$ cat src/rtl/reflex_pkg.sv
// Shared types and constants for the reflex tester core.
package reflex_pkg;

    // Control states of the trial sequencer.
    typedef enum logic [2:0] {
        IDLE    = 3'd0,
        WAIT    = 3'd1,
        MEASURE = 3'd2,
        DONE    = 3'd3,
        EARLY   = 3'd4
    } state_t;

    // 12-bit Fibonacci LFSR, x^12 + x^6 + x^4 + x + 1 (taps at bits 11, 5, 3, 0).
    localparam int          LFSR_W    = 12;
    localparam logic [11:0] LFSR_TAPS = 12'h829;
    localparam logic [11:0] LFSR_SEED = 12'h001;

    // Saturation value of the 4-digit BCD result and the digit shown after a false start.
    localparam logic [15:0] BCD_MAX     = 16'h9999;
    localparam logic [3:0]  EARLY_DIGIT = 4'hE;

    // Next LFSR value: shift left and feed back the XOR of the tapped bits.
    function automatic logic [LFSR_W-1:0] lfsr_next(input logic [LFSR_W-1:0] v);
        return {v[LFSR_W-2:0], ^(v & LFSR_TAPS)};
    endfunction

endpackage

$ cat src/rtl/bcd_counter4.sv
// Four-digit BCD up-counter with synchronous clear that holds at 9999.
module bcd_counter4
    import reflex_pkg::*;
(
    input  logic        ck,
    input  logic        rst_n,
    input  logic        clr,
    input  logic        inc,
    output logic [15:0] bcd,
    output logic        sat
);

    logic [15:0] bcd_plus1;
    logic        carry;

    assign sat = (bcd == BCD_MAX);

    // Ripple a +1 through the digits: a 9 rolls to 0 and passes the carry on.
    always_comb begin
        bcd_plus1 = bcd;
        carry     = 1'b1;
        for (int i = 0; i < 4; i++) begin
            if (carry) begin
                if (bcd[i*4 +: 4] == 4'd9) begin
                    bcd_plus1[i*4 +: 4] = 4'd0;
                end else begin
                    bcd_plus1[i*4 +: 4] = bcd[i*4 +: 4] + 4'd1;
                    carry               = 1'b0;
                end
            end
        end
    end

    // Counter register: clear wins over increment, increment is ignored once saturated.
    always_ff @(posedge ck or negedge rst_n) begin
        if (!rst_n) begin
            bcd <= 16'h0000;
        end else if (clr) begin
            bcd <= 16'h0000;
        end else if (inc && !sat) begin
            bcd <= bcd_plus1;
        end
    end

endmodule

$ cat src/rtl/reflex_timer.sv
// Reflex tester core: random stimulus delay, millisecond BCD reaction timing, best-score tracking.
module reflex_timer
    import reflex_pkg::*;
#(
    parameter logic [26:0] TICK_MAX     = 27'd99_999,
    parameter logic [13:0] DELAY_MIN_MS = 14'd1000
) (
    input  logic        ck,
    input  logic        rst_n,
    input  logic        start,
    input  logic        stop,
    output logic        led,
    output logic [3:0]  seg0,
    output logic [3:0]  seg1,
    output logic [3:0]  seg2,
    output logic [3:0]  seg3,
    output logic [3:0]  seg4,
    output logic [3:0]  seg5,
    output logic [3:0]  seg6,
    output logic [3:0]  seg7,
    output logic [2:0]  state_dbg,
    output logic [11:0] lfsr_dbg
);

    logic              start_meta, start_sync, start_prev, start_p;
    logic              stop_meta, stop_sync, stop_prev, stop_p;
    logic [LFSR_W-1:0] lfsr;
    logic [26:0]       tick_cnt;
    logic              tick;
    logic [13:0]       countdown;
    logic [13:0]       delay_load;
    state_t            state;
    logic              timeout;
    logic              done_first;
    logic [15:0]       best;
    logic              cnt_clr, cnt_inc, cnt_sat;
    logic [15:0]       cnt_bcd;
    logic              show_early;

    // Two-flop synchronizers plus a registered rising-edge pulse for each button.
    always_ff @(posedge ck or negedge rst_n) begin
        if (!rst_n) begin
            start_meta <= 1'b0;
            start_sync <= 1'b0;
            start_prev <= 1'b0;
            start_p    <= 1'b0;
            stop_meta  <= 1'b0;
            stop_sync  <= 1'b0;
            stop_prev  <= 1'b0;
            stop_p     <= 1'b0;
        end else begin
            start_meta <= start;
            start_sync <= start_meta;
            start_prev <= start_sync;
            start_p    <= start_sync & ~start_prev;
            stop_meta  <= stop;
            stop_sync  <= stop_meta;
            stop_prev  <= stop_sync;
            stop_p     <= stop_sync & ~stop_prev;
        end
    end

    // Free-running LFSR; the seed is non-zero so the sequence never locks up.
    always_ff @(posedge ck or negedge rst_n) begin
        if (!rst_n) begin
            lfsr <= LFSR_SEED;
        end else begin
            lfsr <= lfsr_next(lfsr);
        end
    end

    assign tick       = (tick_cnt == TICK_MAX);
    assign delay_load = DELAY_MIN_MS + {3'b000, lfsr[10:0]};

    // Counter strobes: clear on the final WAIT tick (unless stop wins), count on MEASURE ticks.
    always_comb begin
        cnt_clr = 1'b0;
        cnt_inc = 1'b0;
        if (state == WAIT && !stop_p && tick && countdown == 14'd1) begin
            cnt_clr = 1'b1;
        end
        if (state == MEASURE && tick) begin
            cnt_inc = 1'b1;
        end
    end

    bcd_counter4 u_cnt (
        .ck    (ck),
        .rst_n (rst_n),
        .clr   (cnt_clr),
        .inc   (cnt_inc),
        .bcd   (cnt_bcd),
        .sat   (cnt_sat)
    );

    // Trial sequencer; also owns the ms tick counter, which restarts on every state entry.
    always_ff @(posedge ck or negedge rst_n) begin
        if (!rst_n) begin
            state      <= IDLE;
            tick_cnt   <= 27'd0;
            countdown  <= 14'd0;
            led        <= 1'b0;
            timeout    <= 1'b0;
            done_first <= 1'b0;
            best       <= BCD_MAX;
        end else begin
            tick_cnt   <= tick ? 27'd0 : tick_cnt + 27'd1;
            done_first <= 1'b0;
            case (state)
                IDLE: begin
                    if (start_p) begin
                        state     <= WAIT;
                        countdown <= delay_load;
                        tick_cnt  <= 27'd0;
                    end
                end
                WAIT: begin
                    if (stop_p) begin
                        state    <= EARLY;
                        tick_cnt <= 27'd0;
                    end else if (tick) begin
                        countdown <= countdown - 14'd1;
                        if (countdown == 14'd1) begin
                            state    <= MEASURE;
                            led      <= 1'b1;
                            tick_cnt <= 27'd0;
                        end
                    end
                end
                MEASURE: begin
                    if (cnt_sat) begin
                        state      <= DONE;
                        led        <= 1'b0;
                        timeout    <= 1'b1;
                        done_first <= 1'b1;
                        tick_cnt   <= 27'd0;
                    end else if (stop_p) begin
                        state      <= DONE;
                        led        <= 1'b0;
                        timeout    <= 1'b0;
                        done_first <= 1'b1;
                        tick_cnt   <= 27'd0;
                    end
                end
                DONE: begin
                    // BCD words order the same way as the numbers they encode.
                    if (done_first && !timeout && cnt_bcd < best) begin
                        best <= cnt_bcd;
                    end
                    if (start_p) begin
                        state     <= WAIT;
                        countdown <= delay_load;
                        tick_cnt  <= 27'd0;
                    end
                end
                EARLY: begin
                    if (start_p) begin
                        state     <= WAIT;
                        countdown <= delay_load;
                        tick_cnt  <= 27'd0;
                    end
                end
                default: begin
                    state <= IDLE;
                    led   <= 1'b0;
                end
            endcase
        end
    end

    assign show_early = (state == EARLY);

    assign seg0 = show_early ? EARLY_DIGIT : cnt_bcd[3:0];
    assign seg1 = show_early ? EARLY_DIGIT : cnt_bcd[7:4];
    assign seg2 = show_early ? EARLY_DIGIT : cnt_bcd[11:8];
    assign seg3 = show_early ? EARLY_DIGIT : cnt_bcd[15:12];
    assign seg4 = best[3:0];
    assign seg5 = best[7:4];
    assign seg6 = best[11:8];
    assign seg7 = best[15:12];

    assign state_dbg = state;
    assign lfsr_dbg  = lfsr;

endmodule
$ cat config.mk
export PLATFORM = asap7
export DESIGN_NAME = reflex_timer
export DESIGN_NICKNAME = d
export VERILOG_FILES = /design/src/rtl/reflex_pkg.sv /design/src/rtl/bcd_counter4.sv /design/src/rtl/reflex_timer.sv
export SDC_FILE = /design/constraint.sdc
export NUM_CORES = 1
export LEC_CHECK = 0
export BUFFER_PORTS_ARGS = -buffer_cell BUFx3_ASAP7_75t_R
export CORE_UTILIZATION = 59
export CORNER = BC
export DETAILED_ROUTE_END_ITERATION = 16
export MAX_ROUTING_LAYER = M5
export PLACE_DENSITY = 0.87
export SLEW_MARGIN = 40
export SYNTH_ARGS = -nofsm -noshare
export SYNTH_HDL_FRONTEND = slang
export SYNTH_SLANG_ARGS = --single-unit
$ cat constraint.sdc
# times in ps, capacitances in fF
create_clock -name ck -period 320 [get_ports ck]
set_clock_uncertainty 15 [all_clocks]
set_input_delay 64 -clock ck [delete_from_list [all_inputs] [get_ports ck]]
set_output_delay 64 -clock ck [all_outputs]
set_load 1 [all_outputs]
* After elaboration in Yosys (flattened, before gate mapping)
Index checks and enable logic that the tools add are counted.
** Operators by class
- Bitwise gates (word level) :: 5
- Multiplexer cells :: 49
- Equality and inequality tests :: 18
- Magnitude comparators :: 1
- $add $sub $neg :: 7
- Reduce and logical (&&, ||, !) cells :: 27
** Operators by type and width (count)
- 2-to-1 mux 27 bit :: 7
- case mux 27 bit (3 select lines) :: 1
- 2-to-1 mux 4 bit :: 11
- 2-to-1 mux 14 bit :: 3
- 2-to-1 mux 16 bit :: 2
- case mux 14 bit (2 select lines) :: 1
- adder 27 x 1 -> 27 bit, second input constant :: 1
- == test 27 x 17 -> 1 bit, second input constant :: 1
- 2-to-1 mux 3 bit :: 6
- adder 4 x 1 -> 4 bit, second input constant :: 4
- == test 16 bit, second input constant :: 1
- == test 4 bit, second input constant :: 4
- less-than comparator 16 bit :: 1
- 2-to-1 mux 1 bit :: 16
- == test 14 x 1 -> 1 bit, second input constant :: 1
- subtractor 14 x 1 -> 14 bit, second input constant :: 1
- adder 10 x 11 -> 12 bit, first input constant :: 1
- nonzero test 2 bit :: 6
- XOR reduction 12 bit :: 1
- AND reduction 2 bit :: 5
- case mux 3 bit (3 select lines) :: 1
- AND reduction 4 bit :: 2
- logical AND 1 bit :: 7
- == test 3 x 2 -> 1 bit, second input constant :: 2
- other kinds (13) :: 21
** Storage, ports and cells
- Output and inout port bits :: 48
- Logic and storage cells :: 127
- Flip-flop bits (word level) :: 99

* Longest topological paths before layout
Gate-level depths: netlist of the first run.
- Depth after elaboration :: 7
- Mapped depth :: 9
- Mapped depth without buffers :: 6

* Cells and area by module
Synthesis of the first run repeated with hierarchy kept, for this count alone.
** Unflattened totals
- Cell total of the unflattened synthesis :: 587
- Area total of the unflattened synthesis :: 83.850 sq um
** By module, submodules not included
- reflex_timer :: instances 1, area an instance 67.666 sq um, cells each 469
- bcd_counter4 :: instances 1, area an instance 16.184 sq um, cells each 118

* Least setup slack after synthesis of the first run
Ideal clock, no wire load.
- Path kind :: reg-to-reg
- From :: register tick_cnt[0]
- To :: register tick_cnt[21]
- Setup time :: 14.6 ps
- Cell stages (with the launch flop) :: 8
- Buffers on the path :: 1
- Arrival time :: 257.8 ps
- Clock period less this slack :: 287.3 ps
- Required time :: 290.4 ps
- Slack :: 32.7 ps
- Cell sequence :: DFFASRHQNx1 > OR5x1 > BUFx6f > OR5x2 > OR3x1 > OR4x1 > XOR2x2 > AND2x4
** On the way
- Word-level cells in the longest chain between the ends :: 6
** RTL lines
- from (decl) :: RTL line reflex_timer.sv:28 : logic [26:0] tick_cnt;
- from (signal assigned) :: RTL line reflex_timer.sv:107 : tick_cnt <= tick ? 27'd0 : tick_cnt + 27'd1;
- adder 27 x 1 -> 27 bit or == test 27 x 17 -> 1 bit (tied branches) :: RTL line reflex_timer.sv:107, reflex_timer.sv:72
- 2-to-1 mux 27 bit :: RTL line reflex_timer.sv:107
- 2-to-1 mux 27 bit :: RTL line reflex_timer.sv:123 : if (countdown == 14'd1) begin
- 2-to-1 mux 27 bit :: RTL line reflex_timer.sv:121 : end else if (tick) begin
- 2-to-1 mux 27 bit :: RTL line reflex_timer.sv:118 : if (stop_p) begin
- case mux 27 bit (3 select lines) * :: RTL line reflex_timer.sv:109 : case (state)
Mark *: on every way between the ends. The rest lies on a longest branch, timed or not.
A chain may end at the register's enable or synchronous reset.

* Final worst setup path of the first run
- From :: register state[0] (netlist: state_dbg[0])
- To :: output seg2[0]
** On the way
- Word-level cells in the longest chain between the ends :: 2
** RTL lines
- from (decl) :: RTL line reflex_timer.sv:32 : state_t state;
- from (signal assigned) :: RTL line reflex_timer.sv:99 : state <= IDLE;
- from (signal assigned) :: RTL line reflex_timer.sv:112 : state <= WAIT;
- from (signal assigned) :: RTL line reflex_timer.sv:119 : state <= EARLY;
- == test 3 bit :: RTL line reflex_timer.sv:171 : assign show_early = (state == EARLY);
- 2-to-1 mux 4 bit :: RTL line reflex_timer.sv:175 : assign seg2 = show_early ? EARLY_DIGIT : cnt_bcd[11:8];
- to (decl) :: RTL line reflex_timer.sv:15 : output logic [3:0] seg2,
Every way passes these cells.

==> results of run 1 <==
-- final cells by class --
type | instances | area, um^2
clock inverter | 6 | 1.50
fill | 744 | 48.7
multi-input combinational | 475 | 51.5
tap | 92 | 2.68
inverter | 68 | 3.02
timing repair buffer | 75 | 6.59
sequential | 99 | 37.5
tie | 99 | 4.33
clock buffer | 10 | 1.09
-- layout by cell type (no fill, tap or decap), types with 10 or more instances in the layout --
| cell | Yosys | routed |
|---|---|---|
| TIEHIx1 | 1 | 99 |
| AND2x2 | 57 | 57 |
| XOR2x2 | 15 | 15 |
| OAI21x1 | 16 | 16 |
| OR3x1 | 34 | 34 |
| AND4x1 | 24 | 24 |
| BUFx3 | 1 | 72 |
| DFFASRHQNx1 | 99 | 99 |
| AO22x1 | 12 | 12 |
| AOI221x1 | 18 | 18 |
| NOR2x1 | 23 | 23 |
| NAND2x1 | 42 | 42 |
| AO21x1 | 40 | 40 |
| OA21x2 | 10 | 10 |
| OR4x1 | 33 | 33 |
| AND3x1 | 38 | 38 |
| OA211x2 | 42 | 42 |
| INVx1 | 65 | 65 |
-- timing repair --
item,in CTS,in global routing
hold buffers,2,0
endpoints found under the hold margin,2,0
setup endpoints to repair,0,0
-- power by group through the flow --
stage / Clock [uW] / Sequential, uW / Combinational (uW)
3_3_place_gp: 0 / 410 / 358
6_report: 281 / 404 / 369
2_1_floorplan: 0 / 398 / 315
4_1_cts: 284 / 402 / 367
5_1_grt: 299 / 406 / 388
3_5_place_dp: 0 / 412 / 364
-- how the worst max path moves through the flow --
stage / endpoint / slack (ps) / cells past startpoint
detailed placement: tick_cnt[21] / 40 / 6
CTS: seg3[0] / 10 / 4
floorplan: tick_cnt[21] / 33 / 7
finish: seg2[0] / 10 / 4
global route: seg2[0] / 2 / 4
global placement: tick_cnt[21] / 44 / 6
-- layer usage --
metal | vias up | part of all wire | track usage
M1 | 2666 | - | -
M3 | 550 | 0.54 | 0.247
M2 | 3983 | 0.34 | 0.257
M4 | 50 | 0.10 | 0.0208
M5 | 0 | 0.023 | 0.0287
M7 | - | 0 | -
M6 | 0 | 0 | -
-- through the flow --
step	util	instance area, um^2	setup WS [ps]	hold WS, ps	cells
floorplan	-	99.5	32.7	15.8	782
global placement	0.673	106	43.7	16.0	906
detailed placement	0.673	106	39.8	17.2	906
CTS	0.690	108	10.4	4.02	924
global route	0.690	108	1.81	2.50	924
finish	0.690	108	10.0	5.21	924
-- worst max-delay path, cell delays in order, from the launching register on --
cell         delay (ps)
DFFASRHQNx1          67
NAND2x1              29
OR2x2                44
AND2x2               24
BUFx3                12
-- flip-flops by register name (all words and copies together), names as in the netlist, 3 cells and up --
register and count:
countdown 14, lfsr_dbg 12, best 16, state_dbg 3
tick_cnt 27, u_cnt.bcd 16
-- logic make-up after synthesis --
logic type | Yosys count | synth area share
other | 1 | 0.000459
AO/OA/AOI/OAI | 168 | 0.222
adder cells (fa/ha/maj) | 1 | 0.00138
AND/OR/NAND/NOR | 282 | 0.278
XOR/XNOR | 24 | 0.0404
flip-flops | 99 | 0.394
buffers and inverters | 109 | 0.0640
==> run_summary.xml, run 1 <==
<?xml version="1.0" encoding="UTF-8"?>
<metrics>
  <group name="synth">
    <metric name="synth_seq_area_share" unit="">0.394</metric>
    <metric name="synth.ff_latch_count" unit="">99</metric>
    <metric name="post_synth_instance_area" unit="um^2">95.2</metric>
    <metric name="mapped_cells" unit="">684</metric>
    <metric name="async_flop_share" unit="">1.00</metric>
    <metric name="netlist.area_leader.share" unit="">0.394</metric>
    <metric name="synth_ff_type" unit="">DFFASRHQNx1</metric>
    <metric name="syn_avg_cell_area" unit="um^2">0.139</metric>
    <metric name="synth_commonest_cells" unit="">99 x DFFASRHQNx1, 65 x INVx1, 57 x AND2x2</metric>
    <metric name="synth.yosys.warnings" unit="">1</metric>
    <metric name="yosys.cell_count.top_type" unit="">DFFASRHQNx1</metric>
    <metric name="synthDistinctLibCells" unit="">37</metric>
    <metric name="biggest_area_consumer_among_synthesized_cells" unit="">DFFASRHQNx1</metric>
    <metric name="yosys-top-cells-area" unit="">DFFASRHQNx1 39%, AND2x2 5.2%, OA211x2 5.1%</metric>
  </group>
  <group name="route">
    <metric name="first_iter_violations" unit="">273</metric>
    <metric name="routed_wire_length_per_instance" unit="um">2.13</metric>
    <metric name="drt.antenna.violating_nets" unit="">0</metric>
    <metric name="m2_length" unit="um">660</metric>
    <metric name="routed-wl-m3" unit="mm">1.06</metric>
    <metric name="m4_length" unit="um">203</metric>
    <metric name="dr.pass1.iters" unit="">4</metric>
    <metric name="vias" unit="">7249</metric>
    <metric name="route.detailed.drc" unit="">0</metric>
    <metric name="routed_via_density" unit="">7.85</metric>
    <metric name="route.final.wire_length" unit="mm">1.97</metric>
  </group>
  <group name="setup_path">
    <metric name="crit_fanout" unit="">16</metric>
    <metric name="rr_endpoint" unit="">tick_cnt[21]</metric>
    <metric name="setup.worst_path.start_class" unit="">flop</metric>
    <metric name="crit_path_end_kind" unit="">primary output</metric>
    <metric name="arrival_time_at_the_worst_endpoint" unit="ps">231</metric>
    <metric name="timing.setup.critical_path_class" unit="">flop to primary output</metric>
    <metric name="r2r_slack" unit="ps">33</metric>
    <metric name="reg2reg_depth" unit="">6</metric>
    <metric name="worstReg2RegStart" unit="">tick_cnt[0]</metric>
    <metric name="cp-startpoint" unit="">state_dbg[0]</metric>
    <metric name="data_required_time_of_the_worst_path" unit="ps">241</metric>
  </group>
  <group name="power">
    <metric name="power.internal" unit="uW">599</metric>
    <metric name="seq_power_share" unit="">0.383</metric>
    <metric name="vdd_drop_max" unit="V">0.00434</metric>
    <metric name="power.clock.fraction" unit="">0.267</metric>
    <metric name="part_of_the_power_in_combinational_logic" unit="">0.350</metric>
    <metric name="power.leakage" unit="uW">0.0600</metric>
    <metric name="p_per_area" unit="nW/um^2">9730</metric>
    <metric name="power.net_switching" unit="uW">455</metric>
    <metric name="p_total" unit="uW">1050</metric>
    <metric name="p_sw_frac" unit="">0.432</metric>
  </group>
  <group name="floorplan">
    <metric name="fp.dieW" unit="um">14.7</metric>
    <metric name="initial_core_util" unit="">0.607</metric>
    <metric name="std_cell_rows" unit="">46</metric>
    <metric name="io_pins" unit="">52</metric>
    <metric name="fp.coreArea" unit="um^2">157</metric>
    <metric name="die_area" unit="um^2">216</metric>
    <metric name="die-height" unit="um">14.7</metric>
  </group>
  <group name="min_path">
    <metric name="hold_path_depth" unit="">2</metric>
    <metric name="min_path_type" unit="">input port to flop</metric>
    <metric name="timing.hold.worst.start" unit="">stop</metric>
    <metric name="destination_of_the_worst_hold_path" unit="">stop_meta</metric>
  </group>
  <group name="clock_tree">
    <metric name="clk_transition_reported_paths" unit="ps">24</metric>
    <metric name="cts_buffer_depth" unit="">2</metric>
    <metric name="clkSinkCount" unit="">99</metric>
    <metric name="cts_root_buf" unit="">BUFx4</metric>
    <metric name="cts_resized" unit="">0</metric>
    <metric name="clock_latency" unit="ps">52</metric>
    <metric name="number_of_buffers_created_by_cts" unit="">9</metric>
    <metric name="cts_setup_buffers" unit="">0</metric>
    <metric name="total_number_of_h_tree_levels" unit="">3</metric>
    <metric name="cts_tree" unit="">done</metric>
  </group>
  <group name="sta">
    <metric name="finalSetupTns" unit="ps">0</metric>
    <metric name="finalHoldViolCount" unit="">0</metric>
    <metric name="setup_viol" unit="">0</metric>
    <metric name="max_slew.worst_pin.slew" unit="ps">133</metric>
    <metric name="fmax" unit="GHz">3.23</metric>
    <metric name="post-route-period-util" unit="">0.969</metric>
    <metric name="max-slew-margin-rel" unit="">0.583</metric>
    <metric name="maxSlewViolCount" unit="">0</metric>
    <metric name="fin_crit" unit="ps">310</metric>
    <metric name="rsz0062_at_grt" unit="">false</metric>
  </group>
  <group name="final_layout">
    <metric name="num_antenna_cells" unit="">0</metric>
    <metric name="drive_gt1_frac" unit="">0.293</metric>
    <metric name="area_growth_syn_to_layout" unit="%">13.7</metric>
    <metric name="num-nets-final" unit="">831</metric>
  </group>
  <group name="global_routing">
    <metric name="grt.total_usage" unit="">0.149</metric>
    <metric name="total_overflow_reported_by_the_global_router" unit="">0</metric>
    <metric name="grt_max_degree" unit="">55</metric>
    <metric name="grt_pass1_vias" unit="">6692</metric>
    <metric name="global_route_wire_length_before_repair" unit="mm">3.24</metric>
  </group>
  <group name="place">
    <metric name="place.gp.congestion" unit="">0.668</metric>
    <metric name="io_buffers" unit="">51</metric>
    <metric name="hpwlAfterDp" unit="mm">1.44</metric>
  </group>
  <group name="flow_run">
    <metric name="timing.max_cap.violations" unit="">0</metric>
  </group>
  <group name="run_status">
    <metric name="outcome" unit="">completed</metric>
  </group>
</metrics>
Note: power is estimated with default switching activity, not from simulation.
==> run 2, diff against run 1 <==
--- a/config.mk
+++ b/config.mk
@@ -5,6 +5,7 @@
 export SDC_FILE = /design/constraint.sdc
 export NUM_CORES = 1
 export LEC_CHECK = 0
+export ABC_AREA = 1
 export BUFFER_PORTS_ARGS = -buffer_cell BUFx3_ASAP7_75t_R
 export CORE_UTILIZATION = 59
 export CORNER = BC
==> run 2 against run 1 <==
  * Power grew 23%
  * Fmax up 0.48%
  * Cell count increased by 11%
  * Critical endpoint is now seg0[3]
  * Design area up 5.0%
  * Critical path type unchanged
  * Largest cell class unchanged
==> run_summary.xml, run 2 <==
<?xml version="1.0" encoding="UTF-8"?>
<metrics>
  <group name="run_status">
    <metric name="outcome" unit="">completed</metric>
  </group>
  <group name="setup_path">
    <metric name="crit_fanout" unit="">9</metric>
    <metric name="reg2reg_depth" unit="">11</metric>
    <metric name="rr_endpoint" unit="">tick_cnt[26]</metric>
    <metric name="data_required_time_of_the_worst_path" unit="ps">241</metric>
    <metric name="worstPathCellList" unit="">NAND2x1 &gt; NOR2x1 &gt; INVx1 &gt; BUFx6f &gt; NAND2x1 &gt; BUFx3</metric>
    <metric name="timing.setup.critical_path_class" unit="">flop to primary output</metric>
    <metric name="timing.critical_path.slowest_cell_delay" unit="ps">61</metric>
    <metric name="crit_buf_inv" unit="">3</metric>
    <metric name="crit_path_end_kind" unit="">primary output</metric>
    <metric name="cp_common_cell" unit="">NAND2x1</metric>
    <metric name="arrival_time_at_the_worst_endpoint" unit="ps">229</metric>
    <metric name="r2r_slack" unit="ps">36</metric>
    <metric name="timing.critical_path.slowest_stage_cell" unit="">DFFASRHQNx1</metric>
    <metric name="worstReg2RegStart" unit="">u_cnt.bcd[3]</metric>
    <metric name="setup.worst_path.start_class" unit="">flop</metric>
    <metric name="cpLargestDelayFamily" unit="">flip-flops</metric>
  </group>
  <group name="synth">
    <metric name="synth.ff_latch_count" unit="">99</metric>
    <metric name="synth_ff_type" unit="">DFFASRHQNx1</metric>
    <metric name="yosys-top-cells-area" unit="">DFFASRHQNx1 37%, NAND2x1 18%, NOR2x1 8.0%</metric>
    <metric name="netlist.area_leader.share" unit="">0.372</metric>
    <metric name="yosys.cell_count.top_type" unit="">NAND2x1</metric>
    <metric name="synth_commonest_cells" unit="">204 x NAND2x1, 102 x INVx1, 99 x DFFASRHQNx1</metric>
    <metric name="syn_avg_cell_area" unit="um^2">0.131</metric>
    <metric name="biggest_area_consumer_among_synthesized_cells" unit="">DFFASRHQNx1</metric>
    <metric name="synth_seq_area_share" unit="">0.372</metric>
    <metric name="post_synth_instance_area" unit="um^2">101</metric>
    <metric name="synthDistinctLibCells" unit="">35</metric>
    <metric name="async_flop_share" unit="">1.00</metric>
    <metric name="synth.yosys.warnings" unit="">1</metric>
    <metric name="mapped_cells" unit="">773</metric>
  </group>
  <group name="sta">
    <metric name="fin_crit" unit="ps">308</metric>
    <metric name="setup_viol" unit="">0</metric>
    <metric name="maxSlewViolCount" unit="">0</metric>
    <metric name="fmax" unit="GHz">3.24</metric>
    <metric name="rsz0062_at_grt" unit="">false</metric>
    <metric name="finalHoldViolCount" unit="">0</metric>
    <metric name="post-route-period-util" unit="">0.964</metric>
    <metric name="finalSetupTns" unit="ps">0</metric>
    <metric name="max_slew.worst_pin.slew" unit="ps">121</metric>
    <metric name="max-slew-margin-rel" unit="">0.621</metric>
  </group>
  <group name="floorplan">
    <metric name="initial_core_util" unit="">0.599</metric>
    <metric name="std_cell_rows" unit="">48</metric>
    <metric name="fp.coreArea" unit="um^2">169</metric>
    <metric name="die_area" unit="um^2">227</metric>
    <metric name="fp.dieW" unit="um">15.1</metric>
    <metric name="die-height" unit="um">15.1</metric>
    <metric name="io_pins" unit="">52</metric>
  </group>
  <group name="final_layout">
    <metric name="final_common_cell" unit="">NAND2x1</metric>
    <metric name="largest_registers" unit="">tick_cnt (27), best (16), u_cnt.bcd (16)</metric>
    <metric name="num-nets-final" unit="">929</metric>
    <metric name="num_antenna_cells" unit="">0</metric>
    <metric name="design_area" unit="um^2">114</metric>
    <metric name="max_flop_register" unit="">tick_cnt</metric>
    <metric name="drive_gt1_frac" unit="">0.206</metric>
    <metric name="layout_common_cells" unit="">204 x NAND2x1, 102 x INVx1, 99 x DFFASRHQNx1, 99 x TIEHIx1, 92 x NOR2x1</metric>
    <metric name="largest_register_ff_count" unit="">27</metric>
    <metric name="layoutNonFillerInstCount" unit="">1026</metric>
    <metric name="area_growth_syn_to_layout" unit="%">12.6</metric>
  </group>
  <group name="flow_run">
    <metric name="timing.max_cap.violations" unit="">0</metric>
  </group>
  <group name="clock_tree">
    <metric name="clock_latency" unit="ps">51</metric>
    <metric name="clkSinkCount" unit="">99</metric>
    <metric name="number_of_buffers_created_by_cts" unit="">9</metric>
    <metric name="cts_tree" unit="">done</metric>
    <metric name="cts_root_buf" unit="">BUFx4</metric>
    <metric name="cts_setup_buffers" unit="">0</metric>
    <metric name="total_number_of_h_tree_levels" unit="">3</metric>
    <metric name="clk_transition_reported_paths" unit="ps">24</metric>
    <metric name="cts_hold_buf" unit="">2</metric>
    <metric name="cts_resized" unit="">0</metric>
    <metric name="cts_buffer_depth" unit="">2</metric>
  </group>
  <group name="global_routing">
    <metric name="total_overflow_reported_by_the_global_router" unit="">0</metric>
    <metric name="grt_max_degree" unit="">46</metric>
    <metric name="grt.total_usage" unit="">0.118</metric>
    <metric name="grt_pass1_vias" unit="">5974</metric>
    <metric name="global_route_wire_length_before_repair" unit="mm">2.71</metric>
  </group>
  <group name="min_path">
    <metric name="destination_of_the_worst_hold_path" unit="">stop_meta</metric>
    <metric name="hold_path_depth" unit="">2</metric>
    <metric name="min_path_type" unit="">input port to flop</metric>
    <metric name="timing.hold.worst.start" unit="">stop</metric>
  </group>
  <group name="place">
    <metric name="dpl_cell_area" unit="um^2">112</metric>
    <metric name="number_of_placed_cells_counting_well_taps" unit="">1008</metric>
    <metric name="hpwlAfterDp" unit="mm">1.28</metric>
    <metric name="place.gp.congestion" unit="">0.668</metric>
    <metric name="io_buffers" unit="">51</metric>
  </group>
  <group name="route">
    <metric name="vias" unit="">6416</metric>
    <metric name="dr.pass1.iters" unit="">4</metric>
    <metric name="maxUsedRoutingLayer" unit="">M5</metric>
    <metric name="routed_wire_length_per_instance" unit="um">1.59</metric>
    <metric name="m4_length" unit="um">126</metric>
    <metric name="first_iter_violations" unit="">122</metric>
    <metric name="m2_length" unit="um">647</metric>
    <metric name="route.detailed.drc" unit="">0</metric>
    <metric name="route.final.wire_length" unit="mm">1.64</metric>
    <metric name="drt.antenna.violating_nets" unit="">0</metric>
    <metric name="routed-wl-m3" unit="um">837</metric>
    <metric name="routed_via_density" unit="">6.25</metric>
  </group>
  <group name="power">
    <metric name="power.leakage" unit="uW">0.0619</metric>
    <metric name="p_per_area" unit="nW/um^2">11400</metric>
    <metric name="vdd_drop_max" unit="V">0.00539</metric>
  </group>
</metrics>
==> run 2: cell families after synthesis <==
kind of cell	count (synthesis)	synth area share
xor gates and xnor gates	37	0.0588
buffers and inverters	138	0.0765
DFF	99	0.372
other	1	0.000433
and+or+nand+nor	394	0.381
AOI/OAI and AO/OA	102	0.109
adders and majority gates	2	0.00260
==> run 2: where the power goes <==
| group | switching (uW) | internal (uW) |
|---|---|---|
| combinational | 354 | 259 |
| clock | 180 | 89.7 |
| sequential | 53.3 | 355 |
==> run 2: worst max-delay path by stage <==
stage	start	to	slack, ps	cells past startpoint
after global routing	state_dbg[1]	seg0[3]	1	6
final	state_dbg[1]	seg0[3]	12	6
after floorplan	u_cnt.bcd[10]	tick_cnt[18]	68	9
after detailed placement	u_cnt.bcd[3]	tick_cnt[26]	39	11
after global placement	u_cnt.bcd[3]	tick_cnt[26]	42	11
after CTS	state_dbg[1]	seg0[3]	10	6
==> run 2: stage by stage <==
| stage | total power, uW | setup WS (ps) | util | hold slack (ps) |
|---|---|---|---|---|
| 2_1_floorplan | 960 | 68.4 | - | 15.8 |
| 3_3_place_gp | 1030 | 42.5 | 0.661 | 16.0 |
| 3_5_place_dp | 1030 | 39.0 | 0.661 | 17.2 |
| 4_1_cts | 1300 | 10.4 | 0.674 | 3.60 |
| 5_1_grt | 1340 | 1.27 | 0.674 | 2.24 |
| 6_report | 1290 | 11.5 | 0.674 | 5.37 |
==> run 2: area by class of cell <==
| cell class | count | area [um^2] |
|---|---|---|
| fill | 871 | 54.9 |
| timing repair buffer | 70 | 6.21 |
| inverter | 111 | 5.10 |
| tap | 96 | 2.80 |
| sequential | 99 | 37.5 |
| tie | 99 | 4.33 |
| multi-input combinational | 535 | 55.7 |
| clock inverter | 6 | 1.09 |
| clock buffer | 10 | 0.991 |
==> run 2: worst reg2reg max path, stage by stage, from the launching register on <==
cell and delay [ps]:
DFFASRHQNx1 70, INVx5 16, NAND2x2 13, NOR2x2 18
NAND2x2 19, NOR2x2 18, AOI21x1 22, NAND2x2 13
AOI21x1 11, BUFx6f 24, INVx2 21, AOI21x1 12
==> run 2: per-layer routing <==
layer,global-route usage,vias to the layer above
M2,0.206,3542
M5,0.0176,0
M4,0.0240,28
M6,-,0
M7,-,-
M3,0.192,275
M1,-,2571
==> run 3, diff against run 2 <==
--- a/config.mk
+++ b/config.mk
@@ -7,11 +7,13 @@
 export LEC_CHECK = 0
 export ABC_AREA = 1
 export BUFFER_PORTS_ARGS = -buffer_cell BUFx3_ASAP7_75t_R
-export CORE_UTILIZATION = 59
+export CELL_PAD_IN_SITES_DETAIL_PLACEMENT = 0
+export CELL_PAD_IN_SITES_GLOBAL_PLACEMENT = 1
+export CORE_UTILIZATION = 49
 export CORNER = BC
 export DETAILED_ROUTE_END_ITERATION = 16
 export MAX_ROUTING_LAYER = M5
-export PLACE_DENSITY = 0.87
+export PLACE_DENSITY = 0.89
 export SLEW_MARGIN = 40
 export SYNTH_ARGS = -nofsm -noshare
 export SYNTH_HDL_FRONTEND = slang
==> run 3 against run 2 <==
  * Critical path depth did not move
  * Clock power rose by 7%
  * Core utilization fell by 10 points
  * Sequential power barely moved
  * Register-to-register slack got worse by 6 ps
  * Clock-buffer cell count fell by 1
  * Fmax rose by 2.1%
==> run_summary.xml, run 3 (synthesis gave the netlist of run 2 again) <==
<?xml version="1.0" encoding="UTF-8"?>
<metrics>
  <group name="run_status">
    <metric name="outcome" unit="">completed</metric>
  </group>
  <group name="route">
    <metric name="route.detailed.drc" unit="">0</metric>
    <metric name="vias" unit="">6341</metric>
    <metric name="dr.pass1.iters" unit="">2</metric>
    <metric name="route.final.wire_length" unit="mm">1.69</metric>
    <metric name="routed_wire_length_per_instance" unit="um">1.64</metric>
    <metric name="first_iter_violations" unit="">95</metric>
    <metric name="drt.antenna.violating_nets" unit="">0</metric>
    <metric name="routed_via_density" unit="">6.13</metric>
  </group>
  <group name="power">
    <metric name="p_per_area" unit="nW/um^2">11500</metric>
    <metric name="part_of_the_power_in_combinational_logic" unit="">0.473</metric>
    <metric name="seq_power_share" unit="">0.308</metric>
    <metric name="p_sw_frac" unit="">0.461</metric>
    <metric name="power.clock.fraction" unit="">0.219</metric>
    <metric name="vdd_drop_max" unit="V">0.00541</metric>
    <metric name="power.internal" unit="uW">710</metric>
    <metric name="power.leakage" unit="uW">0.0617</metric>
    <metric name="p_total" unit="uW">1320</metric>
    <metric name="power.net_switching" unit="uW">607</metric>
  </group>
  <group name="global_routing">
    <metric name="grt_pass1_vias" unit="">6014</metric>
    <metric name="grt.total_usage" unit="">0.105</metric>
    <metric name="total_overflow_reported_by_the_global_router" unit="">0</metric>
    <metric name="grt_max_degree" unit="">47</metric>
    <metric name="global_route_wire_length_before_repair" unit="mm">2.81</metric>
  </group>
  <group name="sta">
    <metric name="max-slew-margin-rel" unit="">0.487</metric>
    <metric name="finalSetupTns" unit="ps">0</metric>
    <metric name="rsz0062_at_grt" unit="">false</metric>
    <metric name="max_slew.worst_pin.slew" unit="ps">164</metric>
    <metric name="setup_viol" unit="">0</metric>
    <metric name="maxSlewViolCount" unit="">0</metric>
    <metric name="finalHoldViolCount" unit="">0</metric>
    <metric name="post-route-period-util" unit="">0.944</metric>
    <metric name="fin_crit" unit="ps">302</metric>
    <metric name="fmax" unit="GHz">3.31</metric>
  </group>
  <group name="clock_tree">
    <metric name="cts_root_buf" unit="">BUFx4</metric>
    <metric name="clkSinkCount" unit="">99</metric>
    <metric name="cts_buffer_depth" unit="">2</metric>
    <metric name="total_number_of_h_tree_levels" unit="">3</metric>
    <metric name="clk_transition_reported_paths" unit="ps">30</metric>
    <metric name="clock_latency" unit="ps">54</metric>
    <metric name="cts_tree" unit="">done</metric>
    <metric name="number_of_buffers_created_by_cts" unit="">9</metric>
  </group>
  <group name="setup_path">
    <metric name="r2r_slack" unit="ps">30</metric>
    <metric name="crit_path_end_kind" unit="">primary output</metric>
    <metric name="data_required_time_of_the_worst_path" unit="ps">241</metric>
    <metric name="arrival_time_at_the_worst_endpoint" unit="ps">223</metric>
    <metric name="setup.worst_path.start_class" unit="">flop</metric>
    <metric name="worstSetupEndpoint" unit="">seg1[2]</metric>
    <metric name="worstPathCellList" unit="">NAND2x1 &gt; NOR2x2 &gt; INVx1 &gt; BUFx3 &gt; NAND2x1 &gt; BUFx3</metric>
    <metric name="timing.critical_path.slowest_stage_cell" unit="">DFFASRHQNx1</metric>
    <metric name="reg2reg_depth" unit="">11</metric>
    <metric name="rr_endpoint" unit="">tick_cnt[26]</metric>
    <metric name="cp-startpoint" unit="">state_dbg[0]</metric>
    <metric name="crit_fanout" unit="">12</metric>
    <metric name="timing.critical_path.slowest_cell_delay" unit="ps">55</metric>
    <metric name="worstReg2RegStart" unit="">u_cnt.bcd[3]</metric>
    <metric name="timing.setup.critical_path_class" unit="">flop to primary output</metric>
  </group>
  <group name="floorplan">
    <metric name="die_area" unit="um^2">268</metric>
    <metric name="fp.dieW" unit="um">16.4</metric>
    <metric name="std_cell_rows" unit="">52</metric>
    <metric name="die-height" unit="um">16.4</metric>
    <metric name="fp.coreArea" unit="um^2">201</metric>
    <metric name="initial_core_util" unit="">0.503</metric>
    <metric name="io_pins" unit="">52</metric>
  </group>
  <group name="final_layout">
    <metric name="max_flop_register" unit="">tick_cnt</metric>
    <metric name="largest_registers" unit="">tick_cnt (27), best (16), u_cnt.bcd (16)</metric>
    <metric name="final_common_cell" unit="">NAND2x1</metric>
    <metric name="layout_common_cells" unit="">204 x NAND2x1, 102 x INVx1, 99 x DFFASRHQNx1, 99 x TIEHIx1, 91 x NOR2x1</metric>
    <metric name="final_util" unit="">0.571</metric>
    <metric name="num-nets-final" unit="">929</metric>
    <metric name="largest_register_ff_count" unit="">27</metric>
    <metric name="area_growth_syn_to_layout" unit="%">13.6</metric>
    <metric name="num_antenna_cells" unit="">0</metric>
    <metric name="drive_gt1_frac" unit="">0.208</metric>
  </group>
  <group name="flow_run">
    <metric name="timing.max_cap.violations" unit="">0</metric>
  </group>
  <group name="place">
    <metric name="place.gp.congestion" unit="">0.606</metric>
    <metric name="hpwlAfterDp" unit="mm">1.31</metric>
    <metric name="io_buffers" unit="">51</metric>
  </group>
  <group name="min_path">
    <metric name="min_path_type" unit="">input port to asynchronous set/reset pin</metric>
  </group>
</metrics>
[run 3: cell types whose count changed in the layout (fill, tap and decap cells not counted)]
cell and change:
CKINVDCx6p67 +2, BUFx2 -1, NOR2x2 +1, BUFx3 +1, INVx5 -2, CKINVDCx8 +1, NOR2x1 -1, BUFx6f -1
[run 3: critical path: cells and delay by family (launching register included)]
| kind | cells | cell delay, ps |
|---|---|---|
| AND/OR/NAND/NOR | 3 | 60 |
| flip-flops | 1 | 55 |
| buffers and inverters | 3 | 51 |
[run 3: metrics by stage]
stage,hold slack [ps],instance area [um^2],cells,setup WS [ps]
4_1_cts,1.80,115,1034,8.09
3_5_place_dp,16.9,112,1015,37.2
6_report,2.12,115,1034,17.9
2_1_floorplan,15.8,105,871,68.4
5_1_grt,0.267,115,1034,7.29
3_3_place_gp,16.0,112,1015,41.7
[run 3: worst min path at each step]
stage | start | end | cells after the start
2_1_floorplan | start_meta | start_sync | 1
3_3_place_gp | stop_meta | stop_sync | 1
3_5_place_dp | stop_meta | stop_sync | 1
4_1_cts | stop | stop_meta | 2
5_1_grt | stop | stop_meta | 2
6_report | rst_n | lfsr_dbg[2] | 1
[run 3: layout make-up]
type                    count  area [um^2]
well taps                 104         3.03
tie cells                  99         4.33
clock buffers               9        0.919
flip-flops and latches     99         37.5
inverters                 111         5.10
repair buffers             70         6.15
multi-input cells         535         55.8
fillers                  1119         86.2
clock inverters             7         1.91
[run 3: power groups by stage]
stage,Clock [uW],Sequential [uW],Combinational (uW)
final,288,406,623
after detailed placement,0,418,616
after floorplan,0,409,551
after global placement,0,418,614
after global routing,306,410,655
after CTS,296,405,624
[run 3: routing by layer]
layer  wire (um)  GRT usage  part of all wire
M2           711      0.198              0.42
M3           822      0.160              0.49
M4           128     0.0202             0.076
M5            29     0.0175             0.017
M6             0          -                 0
M7             0          -                 0
[run 3: repair_timing]
action,4_1_cts,5_1_grt
endpoints found under the setup margin,12,7
hold endpoints to repair,2,0
gates resized for setup,0,1
hold buffers,2,0
cloned,0,0
setup buffers,1,0
